--- src/rtl/data_bus_initiator.sv ---
`default_nettype none
// ============================================================================
// Module   : data_bus_initiator
// Purpose  : Converts one core load/store request into a single
//            CYC/STB/WE/SEL bus transaction. It handles byte-lane steering,
//            load sign/zero extension, misalignment rejection and an ACK
//            timeout.
// Ports    : CLK_I, RST_I        - clock, asynchronous active-high reset
//            rd_en, wr_en        - load / store request (store wins)
//            addr, size          - byte address, log2 access size in bytes
//            unsigned_load       - zero-extend (1) or sign-extend (0) loads
//            wr_data             - right-aligned store data
//            rd_data             - extended load result, held until next load
//            busy, done          - in-flight flag, one-cycle completion pulse
//            misaligned          - completion status pulse, sent with done
//            bus_error           - completion status pulse, sent with done
//            CYC_O, STB_O, WE_O  - bus cycle controls
//            SEL_O, ADR_O, DAT_O - lane selects, aligned address, write data
//            DAT_I, ACK_I        - responder read data and acknowledge
// Revision : 1.0 - initial release
// ============================================================================
module data_bus_initiator #(
    parameter int ADDR_SIZE      = 64,
    parameter int DATA_SIZE      = 64,
    parameter int TIMEOUT_CYCLES = 64
) (
    input  logic                 CLK_I,
    input  logic                 RST_I,
    input  logic                 rd_en,
    input  logic                 wr_en,
    input  logic [ADDR_SIZE-1:0] addr,
    input  logic [1:0]           size,
    input  logic                 unsigned_load,
    input  logic [DATA_SIZE-1:0] wr_data,
    output logic [DATA_SIZE-1:0] rd_data,
    output logic                 busy,
    output logic                 done,
    output logic                 misaligned,
    output logic                 bus_error,
    output logic                 CYC_O,
    output logic                 STB_O,
    output logic                 WE_O,
    output logic [7:0]           SEL_O,
    output logic [ADDR_SIZE-1:0] ADR_O,
    output logic [DATA_SIZE-1:0] DAT_O,
    input  logic [DATA_SIZE-1:0] DAT_I,
    input  logic                 ACK_I
);

    // The counter only has to reach TIMEOUT_CYCLES-1; the abort happens on
    // the following un-acknowledged edge.
    localparam int CNT_W     = (TIMEOUT_CYCLES > 1) ? $clog2(TIMEOUT_CYCLES) : 1;
    localparam int TO_LAST_I = (TIMEOUT_CYCLES > 0) ? (TIMEOUT_CYCLES - 1) : 0;
    localparam logic [CNT_W-1:0] CNT_LAST = CNT_W'(TO_LAST_I);

    typedef enum logic [1:0] {
        ST_IDLE = 2'd0,
        ST_WAIT = 2'd1,
        ST_RESP = 2'd2
    } state_t;

    state_t                 state_q, state_d;
    logic                   cyc_q, cyc_d;
    logic                   we_q, we_d;
    logic [7:0]             sel_q, sel_d;
    logic [ADDR_SIZE-1:0]   adr_q, adr_d;
    logic [DATA_SIZE-1:0]   dat_o_q, dat_o_d;
    logic [DATA_SIZE-1:0]   rd_data_q, rd_data_d;
    logic [2:0]             off_q, off_d;
    logic [1:0]             size_q, size_d;
    logic                   uns_q, uns_d;
    logic                   busy_q, busy_d;
    logic                   done_q, done_d;
    logic                   mis_q, mis_d;
    logic                   berr_q, berr_d;
    logic [CNT_W-1:0]       cnt_q, cnt_d;

    logic                   w_req;
    logic                   w_misalign;
    logic [7:0]             w_sel_base;
    logic [DATA_SIZE-1:0]   w_shifted;
    logic [DATA_SIZE-1:0]   w_load;
    logic                   w_timeout_hit;

    assign w_req = rd_en | wr_en;

    // Access is misaligned when the byte offset is not a multiple of the
    // access size.
    always_comb begin
        w_misalign = 1'b0;
        w_sel_base = 8'h01;
        case (size)
            2'd0: begin w_misalign = 1'b0;        w_sel_base = 8'h01; end
            2'd1: begin w_misalign = addr[0];     w_sel_base = 8'h03; end
            2'd2: begin w_misalign = |addr[1:0];  w_sel_base = 8'h0F; end
            default: begin w_misalign = |addr[2:0]; w_sel_base = 8'hFF; end
        endcase
    end

    // Move the addressed lanes down to bit 0, then extend to the full width.
    always_comb begin
        w_shifted = DAT_I >> {off_q, 3'b000};
        w_load    = w_shifted;
        case (size_q)
            2'd0: w_load = uns_q ? {{(DATA_SIZE-8){1'b0}},  w_shifted[7:0]}
                                 : {{(DATA_SIZE-8){w_shifted[7]}},  w_shifted[7:0]};
            2'd1: w_load = uns_q ? {{(DATA_SIZE-16){1'b0}}, w_shifted[15:0]}
                                 : {{(DATA_SIZE-16){w_shifted[15]}}, w_shifted[15:0]};
            2'd2: w_load = uns_q ? {{(DATA_SIZE-32){1'b0}}, w_shifted[31:0]}
                                 : {{(DATA_SIZE-32){w_shifted[31]}}, w_shifted[31:0]};
            default: w_load = w_shifted;
        endcase
    end

    assign w_timeout_hit = (TIMEOUT_CYCLES != 0) && (cnt_q == CNT_LAST);

    // Next-state and output logic
    always_comb begin
        state_d   = state_q;
        cyc_d     = cyc_q;
        we_d      = we_q;
        sel_d     = sel_q;
        adr_d     = adr_q;
        dat_o_d   = dat_o_q;
        rd_data_d = rd_data_q;
        off_d     = off_q;
        size_d    = size_q;
        uns_d     = uns_q;
        busy_d    = busy_q;
        cnt_d     = cnt_q;
        done_d    = 1'b0;
        mis_d     = 1'b0;
        berr_d    = 1'b0;

        case (state_q)
            ST_IDLE: begin
                if (w_req) begin
                    off_d  = addr[2:0];
                    size_d = size;
                    uns_d  = unsigned_load;
                    if (w_misalign) begin
                        // Rejected locally: no bus cycle, report on the next cycle.
                        we_d    = 1'b0;
                        done_d  = 1'b1;
                        mis_d   = 1'b1;
                        state_d = ST_RESP;
                    end else begin
                        we_d    = wr_en;
                        adr_d   = {addr[ADDR_SIZE-1:3], 3'b000};
                        sel_d   = w_sel_base << addr[2:0];
                        dat_o_d = wr_data << {addr[2:0], 3'b000};
                        cyc_d   = 1'b1;
                        busy_d  = 1'b1;
                        state_d = ST_WAIT;
                    end
                end
            end

            ST_WAIT: begin
                if (ACK_I) begin
                    // ACK takes priority over a simultaneous timeout.
                    if (!we_q) begin
                        rd_data_d = w_load;
                    end
                    cyc_d   = 1'b0;
                    we_d    = 1'b0;
                    busy_d  = 1'b0;
                    done_d  = 1'b1;
                    state_d = ST_RESP;
                end else if (w_timeout_hit) begin
                    cyc_d   = 1'b0;
                    we_d    = 1'b0;
                    busy_d  = 1'b0;
                    done_d  = 1'b1;
                    berr_d  = 1'b1;
                    state_d = ST_RESP;
                end else begin
                    cnt_d = cnt_q + CNT_W'(1);
                end
            end

            ST_RESP: begin
                cnt_d   = '0;
                state_d = ST_IDLE;
            end

            default: begin
                state_d = ST_IDLE;
            end
        endcase
    end

    always_ff @(posedge CLK_I or posedge RST_I) begin
        if (RST_I) begin
            state_q   <= ST_IDLE;
            cyc_q     <= 1'b0;
            we_q      <= 1'b0;
            sel_q     <= '0;
            adr_q     <= '0;
            dat_o_q   <= '0;
            rd_data_q <= '0;
            off_q     <= '0;
            size_q    <= '0;
            uns_q     <= 1'b0;
            busy_q    <= 1'b0;
            done_q    <= 1'b0;
            mis_q     <= 1'b0;
            berr_q    <= 1'b0;
            cnt_q     <= '0;
        end else begin
            state_q   <= state_d;
            cyc_q     <= cyc_d;
            we_q      <= we_d;
            sel_q     <= sel_d;
            adr_q     <= adr_d;
            dat_o_q   <= dat_o_d;
            rd_data_q <= rd_data_d;
            off_q     <= off_d;
            size_q    <= size_d;
            uns_q     <= uns_d;
            busy_q    <= busy_d;
            done_q    <= done_d;
            mis_q     <= mis_d;
            berr_q    <= berr_d;
            cnt_q     <= cnt_d;
        end
    end

    assign CYC_O      = cyc_q;
    assign STB_O      = cyc_q;
    assign WE_O       = we_q;
    assign SEL_O      = sel_q;
    assign ADR_O      = adr_q;
    assign DAT_O      = dat_o_q;
    assign rd_data    = rd_data_q;
    assign busy       = busy_q;
    assign done       = done_q;
    assign misaligned = mis_q;
    assign bus_error  = berr_q;

endmodule
`default_nettype wire

--- config.mk ---
export PLATFORM = ihp-sg13g2
export DESIGN_NAME = data_bus_initiator
export DESIGN_NICKNAME = d
export VERILOG_FILES = /design/src/rtl/data_bus_initiator.sv
export SDC_FILE = /design/constraint.sdc
export NUM_CORES = 1
export LEC_CHECK = 0
export ABC_AREA = 0
export BUFFER_PORTS_ARGS = -buffer_cell sg13g2_buf_2
export CORE_UTILIZATION = 57
export CTS_BUF_LIST = sg13g2_buf_16
export DETAILED_ROUTE_END_ITERATION = 16
export PLACE_DENSITY = 0.88
export SLEW_MARGIN = 25
export SYNTH_ARGS = -nofsm -noshare
export SYNTH_HDL_FRONTEND = slang
export SYNTH_SLANG_ARGS = --single-unit
--- constraint.sdc ---
create_clock -name CLK_I -period 7.4 [get_ports CLK_I]
set_input_delay 1.48 -clock CLK_I [delete_from_list [all_inputs] [get_ports CLK_I]]
set_output_delay 1.48 -clock CLK_I [all_outputs]
set_load 0.02 [all_outputs]
==> results of run 1 <==
## placed cells by master (no fill, tap or decap), types with 16 or more instances in the layout
cell type,instances
buf_16,33
mux4_1,48
buf_2,403
a22oi_1,104
and2_1,27
a21oi_1,41
o21ai_1,101
mux2_1,161
inv_1,75
dfrbpq_1,216
buf_1,148
nand2b_1,24
nor2b_1,16
nor2_1,28
nand2_1,147
## worst reg2reg max path, delay by kind of cell (launching register included)
| kind | cells | stage delay, ns |
|---|---|---|
| AND/OR/NAND/NOR | 3 | 0.49 |
| multiplexers | 1 | 0.20 |
| flip-flops | 1 | 0.25 |
| buffers and inverters | 5 | 1.03 |
## per-stage QoR
stage                     instances  cell area, sq um
after CTS                      1615             26800
final                          1615             26800
after global routing           1615             26800
after global placement         1582             25300
after floorplan                1130             22000
after detailed placement       1582             25300
## power breakdown
part | internal [mW] | switching, mW
clock network | 0.648 | 0.337
registers | 2.30 | 0.222
logic | 0.847 | 1.05
## metal layers
| metal | vias to the layer above | global-route usage [%] | share of wire [%] |
|---|---|---|---|
| Metal3 | 484 | 21.0 | 44 |
| Metal2 | 5194 | 34.6 | 50 |
| Metal5 | - | 0 | 0.17 |
| Metal4 | 12 | 0.389 | 5.6 |
| Metal1 | 5183 | - | - |
## state kept, by name, indices dropped and copies added, names as in the netlist
name / count
ADR_O: 61
DAT_O: 64
SEL_O: 8
WE_O: 1
bus_error: 1
busy: 1
cnt_q: 6
done: 1
misaligned: 1
off_q: 3
rd_data: 64
size_q: 2
state_q: 2
uns_q: 1
## final cells by class
type,count,area (sq um)
tie,3,21.8
clock buffer,33,1500
fill,1621,11000
inverter,76,415
multi-input combinational,736,9510
timing repair buffer,551,4730
sequential,216,10600
## kinds of logic (layout without fill, tap and decap cells)
kind of cell | after synthesis | after routing | share of synthesized area, %
and+or+nand+nor | 269 | 269 | 9.90
other | 1 | 3 | 0.0331
AOI/OAI and AO/OA | 254 | 254 | 11.5
buffers and inverters | 175 | 660 | 8.40
DFF | 216 | 216 | 48.2
muxes | 209 | 209 | 21.7
xor gates and xnor gates | 4 | 4 | 0.265
## worst min path at each step
stage,from,endpoint,cells past startpoint
floorplan,cnt_q[5],cnt_q[5],2
global placement,rd_data[4],rd_data[4],2
detailed placement,rd_data[1],rd_data[1],2
CTS,rd_data[1],rd_data[1],2
global route,DAT_O[54],DAT_O[54],2
finish,rd_data[1],rd_data[1],2
==> impl_metrics.py, run 1 <==
metrics = {
    "run_status": {
        "status": "finished, final reports clean",
    },
    "synthesis": {
        "synth_top_area_share_pct": 48.2,
        "ys_warn_count": 1,
        "syn_avg_cell_area_sq_um": 19.4,
        "ys_ff_latch": 216,
        "synth.most_common_cell": "dfrbpq_1",
        "synthTopCellsByCount": "216 x dfrbpq_1, 161 x mux2_1, 147 x nand2_1",
        "yosysSeqAreaShare_pct": 48.2,
        "synth_area_leaders": "dfrbpq_1 48%, mux2_1 13%, mux4_1 8.3%",
        "synthesis.area_sq_um": 21900,
        "yosysTopAreaCell": "dfrbpq_1",
        "synthCells": 1128,
        "synthFlopType": "dfrbpq_1",
        "synth_cell_types": 34,
    },
    "floorplanning": {
        "die_height_microns": 231,
        "tap_cells": 0,
        "core_sq_um": 37800,
        "ios": 407,
        "die_w_microns": 231,
        "rows": 51,
        "die_area_sq_um": 53400,
        "initial_core_util_pct": 58.1,
    },
    "timing": {
        "setup_tns_ns": 0,
        "hold_viol_final": 0,
        "setup_slack_ns": 3.99,
        "relSlewSlack_pct": 83.0,
        "tightest_slew_ns": 0.427,
        "grt_setup_unrepaired": "false",
        "finalMaxSlewViolations": 0,
        "setup_viol": 0,
        "layout_min_cycle_time_ns": 3.41,
        "fanout_violations": 0,
        "clock.fmax_ghz": 0.293,
        "fin_worst_skew_ns": 0.0109,
        "holdWs_ns": 0.282,
        "min_period_over_period_pct": 46.1,
    },
    "global_routing": {
        "grt_pass1_wl_microns": 84000,
        "grt_max_degree": 9,
        "grt-ovfl-total": 0,
        "grt_use_total_pct": 13.6,
        "grt_pass1_vias": 10800,
        "antenna_found_initial": 0,
    },
    "layout": {
        "drive_above_1_share_pct": 27.3,
        "post-route-util_pct": 70.9,
        "fin_nets": 1816,
        "area_growth_pct": 21.9,
        "diodes": 0,
    },
    "setup_path": {
        "cp-start-kind": "input port",
        "cp_num_cells": 11,
        "critPathArrivalTime_ns": 3.54,
        "r2r-end": "ADR_O[63]",
        "critPathMaxFanout": 8,
        "startpoint": "addr[0]",
        "reg2reg_depth": 9,
        "crit_type": "in -> reg",
        "critPathMaxStageDelay_ns": 0.26,
        "regToRegStartpoint": "state_q[0]",
        "critPathRequiredTime_ns": 7.52,
        "worst-path-buf-inv": 7,
        "worstSetupEndpointType": "flip-flop",
        "crit_chain": "buf_2 -> buf_1 -> a21oi_1 -> o21ai_1 -> or2_1 -> buf_1 -> buf_1 -> buf_1 -> buf_1 -> buf_1 -> mux2_1",
        "cp_slowest_cell": "o21ai_1",
        "path_common_cell": "buf_1",
        "crit_family": "buffers and inverters",
        "timing.critical_path.to": "ADR_O[63]",
        "regToRegSetupSlack_ns": 5.31,
    },
    "cts": {
        "clk_latency_ns": 0.25,
        "clock-sinks": 216,
        "clock-root-buffer": "buf_16",
        "cts_resized": 0,
        "cts_inserted_buffers": 32,
        "h-tree-depth": 2,
        "path_clk_slew_ns": 0.03,
        "cts_tree": "done",
        "post-cts-setup-buffers": 0,
        "ctsHoldBuffers": 0,
        "clockBufferDepth": 3,
    },
    "power": {
        "pwr_density_cell_nw_per_um2": 202,
        "total_power_mw": 5.41,
        "worst_ir_drop_vdd_mv": 3.99,
        "p_leak_nw": 908,
    },
    "route": {
        "drc": 0,
        "routedLengthmetal2_microns": 28600,
        "drt_iter0_drc": 870,
        "metal4WireLength_microns": 3210,
        "ant_nets": 0,
        "num_vias": 10900,
        "vias_per_cell": 6.73,
        "wl_metal3_microns": 25400,
        "dr.pass1.iters": 5,
        "totalWireLength_microns": 57300,
        "avgRoutedWirePerCell_microns": 35.5,
    },
    "placed_design": {
        "gp_congestion": 0.651,
        "place_ws_ns": 3.81,
        "post-dp-hpwl_microns": 47200,
        "port_buffers": 403,
    },
    "min_path": {
        "hold_path_class": "reg -> reg",
    },
    "flow_run": {
        "cap_viol_max_count": 0,
    },
}
(Power assumes the default switching activity.)
==> run 2, diff against run 1 <==
Settings changed: CORE_UTILIZATION 57 to 53, PLACE_DENSITY 0.88 to 0.82.
Clock period 7.4 ns to 3.6 ns, I/O delays scaled along.
==> run 2 against run 1 <==
Clock power up 100%. Critical path depth stayed put. Final cell count rose by 0.31%. Utilization shrank 5.0 points. Clock skew down 0.0010 ns. Die area increased by 6.4%. Total power rose by 100%. Flip-flop and latch count did not move. Setup slack worse by 2.8 ns. Design area is 0.14% higher. Count of clock-buffer cells in the layout is the same. Critical path type unchanged. Critical endpoint is now DAT_O[62]. Largest cell class unchanged. Largest power group unchanged.
==> impl_metrics.py, run 2 (synthesized netlist as in run 1, its figures left out) <==
metrics = {
    "run_status": {
        "status": "finished, final reports clean",
    },
    "placed_design": {
        "gp_congestion": 0.634,
        "dpl_cell_area_sq_um": 25300,
        "port_buffers": 403,
        "post-dp-hpwl_microns": 46900,
    },
    "floorplanning": {
        "core_sq_um": 40700,
        "ios": 407,
        "die_height_microns": 238,
        "rows": 53,
        "die_area_sq_um": 56900,
        "die_w_microns": 238,
        "initial_core_util_pct": 53.9,
        "tap_cells": 0,
    },
    "global_routing": {
        "grt_use_total_pct": 12.6,
        "antenna_found_initial": 0,
        "grt-ovfl-total": 0,
        "grt_pass1_vias": 10700,
        "grt_pass1_wl_microns": 82500,
        "grt_max_degree": 9,
    },
    "cts": {
        "h-tree-depth": 2,
        "clockBufferDepth": 3,
        "post-cts-setup-buffers": 0,
        "clock-root-buffer": "buf_16",
        "cts_resized": 0,
        "clk_latency_ns": 0.25,
        "cts_inserted_buffers": 32,
        "cts_tree": "done",
        "ctsHoldBuffers": 0,
        "clock-sinks": 216,
        "path_clk_slew_ns": 0.02,
    },
    "layout": {
        "postLayoutCellArea_sq_um": 26800,
        "fin_nets": 1821,
        "final_common_cell": "buf_2",
        "multi_input_area_sq_um": 9510,
        "seq_area_sq_um": 10600,
        "diodes": 0,
        "drive_above_1_share_pct": 27.3,
        "layout_common_cells": "403 x buf_2, 216 x dfrbpq_1, 161 x mux2_1",
        "nFillCells": 1915,
        "area_growth_pct": 22.1,
    },
    "setup_path": {
        "cp-start-kind": "input port",
        "regToRegSetupSlack_ns": 1.65,
        "crit_type": "in -> reg",
        "critPathRequiredTime_ns": 3.71,
        "r2r-end": "rd_data[53]",
        "regToRegStartpoint": "off_q[1]",
        "worstSetupEndpointType": "flip-flop",
        "reg2reg_depth": 8,
        "critPathArrivalTime_ns": 2.49,
        "critPathMaxFanout": 8,
        "startpoint": "addr[0]",
    },
    "route": {
        "num_vias": 10600,
        "ant_nets": 0,
        "dr.pass1.iters": 5,
        "drt_iter0_drc": 709,
        "wl_metal3_microns": 25100,
        "totalWireLength_microns": 56200,
        "metal4WireLength_microns": 2480,
        "vias_per_cell": 6.57,
        "routedLengthmetal2_microns": 28600,
        "avgRoutedWirePerCell_microns": 34.7,
        "drc": 0,
    },
    "timing": {
        "setup_viol": 0,
        "setup_tns_ns": 0,
        "tightest_slew_ns": 0.447,
        "hold_viol_final": 0,
        "clock.fmax_ghz": 0.420,
        "fin_worst_skew_ns": 0.00995,
        "relSlewSlack_pct": 82.2,
        "grt_setup_unrepaired": "false",
        "fanout_violations": 0,
        "finalMaxSlewViolations": 0,
        "min_period_over_period_pct": 66.1,
        "layout_min_cycle_time_ns": 2.38,
    },
    "min_path": {
        "whs_path_depth": 2,
        "hold_path_class": "reg -> reg",
        "hold_path.startpoint": "rd_data[1]",
        "hold_end": "rd_data[1]",
    },
    "power": {
        "p_leak_nw": 1080,
        "p_clk_share_pct": 18.2,
        "power_frac_comb_pct": 35.0,
        "seqPwrFrac_pct": 46.9,
        "worst_ir_drop_vdd_mv": 6.26,
        "internal_power_mw": 7.81,
        "pwr_density_cell_nw_per_um2": 413,
        "swShare_pct": 29.4,
        "p_sw_mw": 3.25,
    },
    "flow_run": {
        "cap_viol_max_count": 0,
    },
}
[run 2: changes by cell type in the layout (fill, tap and decap cells not counted)]
cell and delta:
buf_1 +5, inv_2 +1, inv_1 -1
[run 2: power groups by stage]
stage	registers, mW	logic (mW)	clock network, mW
global route	5.27	4.13	2.11
floorplan	5.65	2.03	0
finish	5.18	3.87	2.01
detailed placement	5.20	3.84	0
CTS	5.19	3.86	2.02
global placement	5.18	3.75	0
[run 2: layout make-up]
class / count / share of cell area [%]
Sequential cell: 216 / 39.5
Multi-Input combinational cell: 736 / 35.5
Timing Repair Buffer: 556 / 17.8
Clock buffer: 33 / 5.59
Inverter: 76 / 1.56
Tie cell: 3 / 0.0813
[run 2: worst max-delay path by stage]
stage,depth (start not counted),slack (ns),to
after floorplan,1,0.82,ADR_O[10]
after global placement,11,1.15,DAT_O[27]
after detailed placement,11,1.01,DAT_O[27]
after CTS,11,1.29,DAT_O[62]
after global routing,11,1.15,DAT_O[62]
final,11,1.22,DAT_O[62]
[run 2: through the flow]
step / hold slack [ns] / setup slack, ns / utilization, % / total power [mW] / cells
after floorplan: 0.269 / 0.817 / - / 7.68 / 1130
after global placement: 0.270 / 1.15 / 62.2 / 8.93 / 1587
after detailed placement: 0.275 / 1.01 / 62.2 / 9.04 / 1587
after CTS: 0.282 / 1.29 / 65.9 / 11.1 / 1620
after global routing: 0.298 / 1.15 / 65.9 / 11.5 / 1620
final: 0.278 / 1.22 / 65.9 / 11.1 / 1620
[run 2: worst max-delay path, stage by stage]
cell,delay (ns)
buf_2,0.08
buf_1,0.16
a21oi_1,0.07
o21ai_1,0.29
or2_1,0.32
buf_1,0.21
buf_1,0.17
buf_1,0.16
buf_1,0.18
nand2_1,0.08
o21ai_1,0.05
[run 2: metal layers]
metal / track usage, % / vias to the layer above / share of wire, %
Metal3: 19.8 / 379 / 45
Metal4: 0.168 / 0 / 4.4
Metal5: 0 / - / 0
Metal2: 31.5 / 5068 / 51
Metal1: - / 5189 / -
==> run 3, diff against run 2 <==
Settings changed: CORE_UTILIZATION 53 to 48, PLACE_DENSITY 0.82 to 0.79.
Clock period 3.6 ns to 2.16 ns, I/O delays scaled along.
==> run 3 against run 2 <==
Hold slack improved by 0.00058 ns. Final cell count rose by 0.93%. Clock power rose by 69%. Register-to-register slack got worse by 1.3 ns. Highest routed layer is now Metal5. Die area grew 8.9%. Count of clock-buffer cells in the layout unchanged. First-iteration DRC count up 3.2%. Non-clock buffer count increased by 15. Total power up 68%. Design area grew 0.66%. Setup slack lost 0.90 ns. Via count shrank 0.70%.
==> impl_metrics.py, run 3 (synthesized netlist as in run 1, its figures left out) <==
metrics = {
    "global_routing": {
        "grt_max_degree": 9,
        "grt_pass1_wl_microns": 84100,
        "use_metal2_pct": 28.9,
        "grt-ovfl-total": 0,
        "use_metal3_pct": 19.2,
        "metal4_usage_pct": 0.401,
        "grt_pass1_vias": 10900,
        "grt_use_total_pct": 11.9,
        "grt-busiest-layer": "Metal2",
        "antenna_found_initial": 0,
    },
    "timing": {
        "fin_worst_skew_ns": 0.00877,
        "tightest_slew_ns": 0.471,
        "setup_viol": 0,
        "holdWs_ns": 0.279,
        "hold_viol_final": 0,
        "layout_min_cycle_time_ns": 1.84,
        "setup_tns_ns": 0,
        "min_period_over_period_pct": 85.3,
        "relSlewSlack_pct": 81.2,
        "finalMaxSlewViolations": 0,
        "grt_setup_unrepaired": "false",
        "fanout_violations": 0,
        "clock.fmax_ghz": 0.543,
    },
    "cts": {
        "clockBufferDepth": 3,
        "clock-sinks": 216,
        "h-tree-depth": 2,
        "clock-root-buffer": "buf_16",
        "path_clk_slew_ns": 0.03,
        "cts_resized": 0,
        "clk_latency_ns": 0.25,
        "cts_tree": "done",
        "cts_inserted_buffers": 32,
        "post-cts-setup-buffers": 0,
        "ctsHoldBuffers": 0,
    },
    "power": {
        "power_frac_comb_pct": 35.1,
        "swShare_pct": 29.6,
        "pwr_density_cell_nw_per_um2": 688,
        "seqPwrFrac_pct": 46.6,
        "worst_ir_drop_vdd_mv": 9.39,
        "p_clk_share_pct": 18.3,
        "p_sw_mw": 5.50,
        "p_leak_nw": 1330,
        "internal_power_mw": 13.1,
    },
    "route": {
        "totalWireLength_microns": 58300,
        "avgRoutedWirePerCell_microns": 35.7,
        "num_vias": 10600,
        "drc": 0,
        "drt_iter0_drc": 732,
        "vias_per_cell": 6.46,
        "ant_nets": 0,
        "dr.pass1.iters": 5,
    },
    "flow_run": {
        "cap_viol_max_count": 0,
    },
    "min_path": {
        "hold_path_class": "reg -> reg",
    },
    "floorplanning": {
        "tap_cells": 0,
        "initial_core_util_pct": 48.6,
        "die_height_microns": 249,
        "rows": 56,
        "core_sq_um": 45100,
        "die_area_sq_um": 61900,
        "ios": 407,
        "die_w_microns": 249,
    },
    "layout": {
        "drive_above_1_share_pct": 27.9,
        "final_common_cell": "buf_2",
        "diodes": 0,
        "layout_common_cells": "413 x buf_2, 216 x dfrbpq_1, 161 x mux2_1",
        "post-route-util_pct": 59.8,
        "final_cells": 1635,
        "area_growth_pct": 22.9,
        "nFillCells": 2314,
        "fin_nets": 1836,
    },
    "setup_path": {
        "path_common_cell": "buf_1",
        "crit_chain": "buf_1 -> buf_1 -> buf_2 -> buf_1 -> buf_1 -> mux2_1 -> mux2_1 -> a21oi_1 -> o21ai_1",
        "critPathRequiredTime_ns": 2.29,
        "crit_type": "reg -> reg",
        "crit_family": "buffers and inverters",
        "worstSetupEndpointType": "flip-flop",
        "cp-start-kind": "flip-flop",
        "worst-path-buf-inv": 5,
        "critPathMaxFanout": 8,
        "critPathArrivalTime_ns": 1.97,
        "cp_slowest_cell": "dfrbpq_1",
        "critPathMaxStageDelay_ns": 0.26,
    },
    "placed_design": {
        "gp_congestion": 0.637,
        "port_buffers": 403,
        "post-dp-hpwl_microns": 48300,
        "dpl.cell_count": 1602,
    },
    "run_status": {
        "status": "finished, final reports clean",
    },
}
[run 3: changes by cell type in the layout (fill, tap and decap cells not counted)]
cell / before / now
buf_1: 153 / 154
inv_2: 2 / 1
buf_4: 0 / 2
inv_4: 0 / 1
buf_2: 403 / 413
buf_8: 0 / 2
[run 3: cell type report]
class	instances	area [sq um]	share of cell area, %
tie	3	21.8	0.0807
inverter	76	421	1.56
timing repair buffer	571	4940	18.3
multi-input combinational	736	9510	35.2
sequential	216	10600	39.2
clock buffer	33	1500	5.55
[run 3: metal layers]
layer / up-vias / routed length [microns]
Metal1: 5209 / -
Metal2: 4955 / 29500
Metal3: 393 / 26500
Metal4: 5 / 2390
Metal5: - / 21
[run 3: metrics by stage]
step	setup slack [ns]	area [sq um]	total power, mW
after global placement	0.397	25500	15.0
after floorplan	0.571	22000	12.8
after global routing	0.242	27000	19.3
final	0.319	27000	18.5
after CTS	0.363	27000	18.6
after detailed placement	0.325	25500	15.1
[run 3: final timing paths]
path                             from          to  slack [ns]  cells past startpoint
setup / recovery             off_q[1]  rd_data[2]        0.32                      9
hold reg to reg            rd_data[2]  rd_data[2]        0.28                      2
max in group asynchronous       RST_I   ADR_O[59]        1.05                      5
min in group asynchronous       RST_I  rd_data[4]        0.59                      3
hold / removal             rd_data[2]  rd_data[2]        0.28                      2
setup reg to reg             off_q[1]  rd_data[2]        0.32                      9
[run 3: worst min-delay path, cell delays in order (launching register included)]
cell	delay (ns)
dfrbpq_1	0.17
nand2_1	0.04
o21ai_1	0.04
[run 3: power groups by stage]
| stage | Clock [mW] | Combinational, mW | Sequential [mW] |
|---|---|---|---|
| final | 3.40 | 6.51 | 8.64 |
| after global routing | 3.58 | 6.95 | 8.78 |
| after CTS | 3.42 | 6.51 | 8.64 |
| after detailed placement | 0 | 6.49 | 8.66 |
| after global placement | 0 | 6.36 | 8.64 |
| after floorplan | 0 | 3.38 | 9.39 |
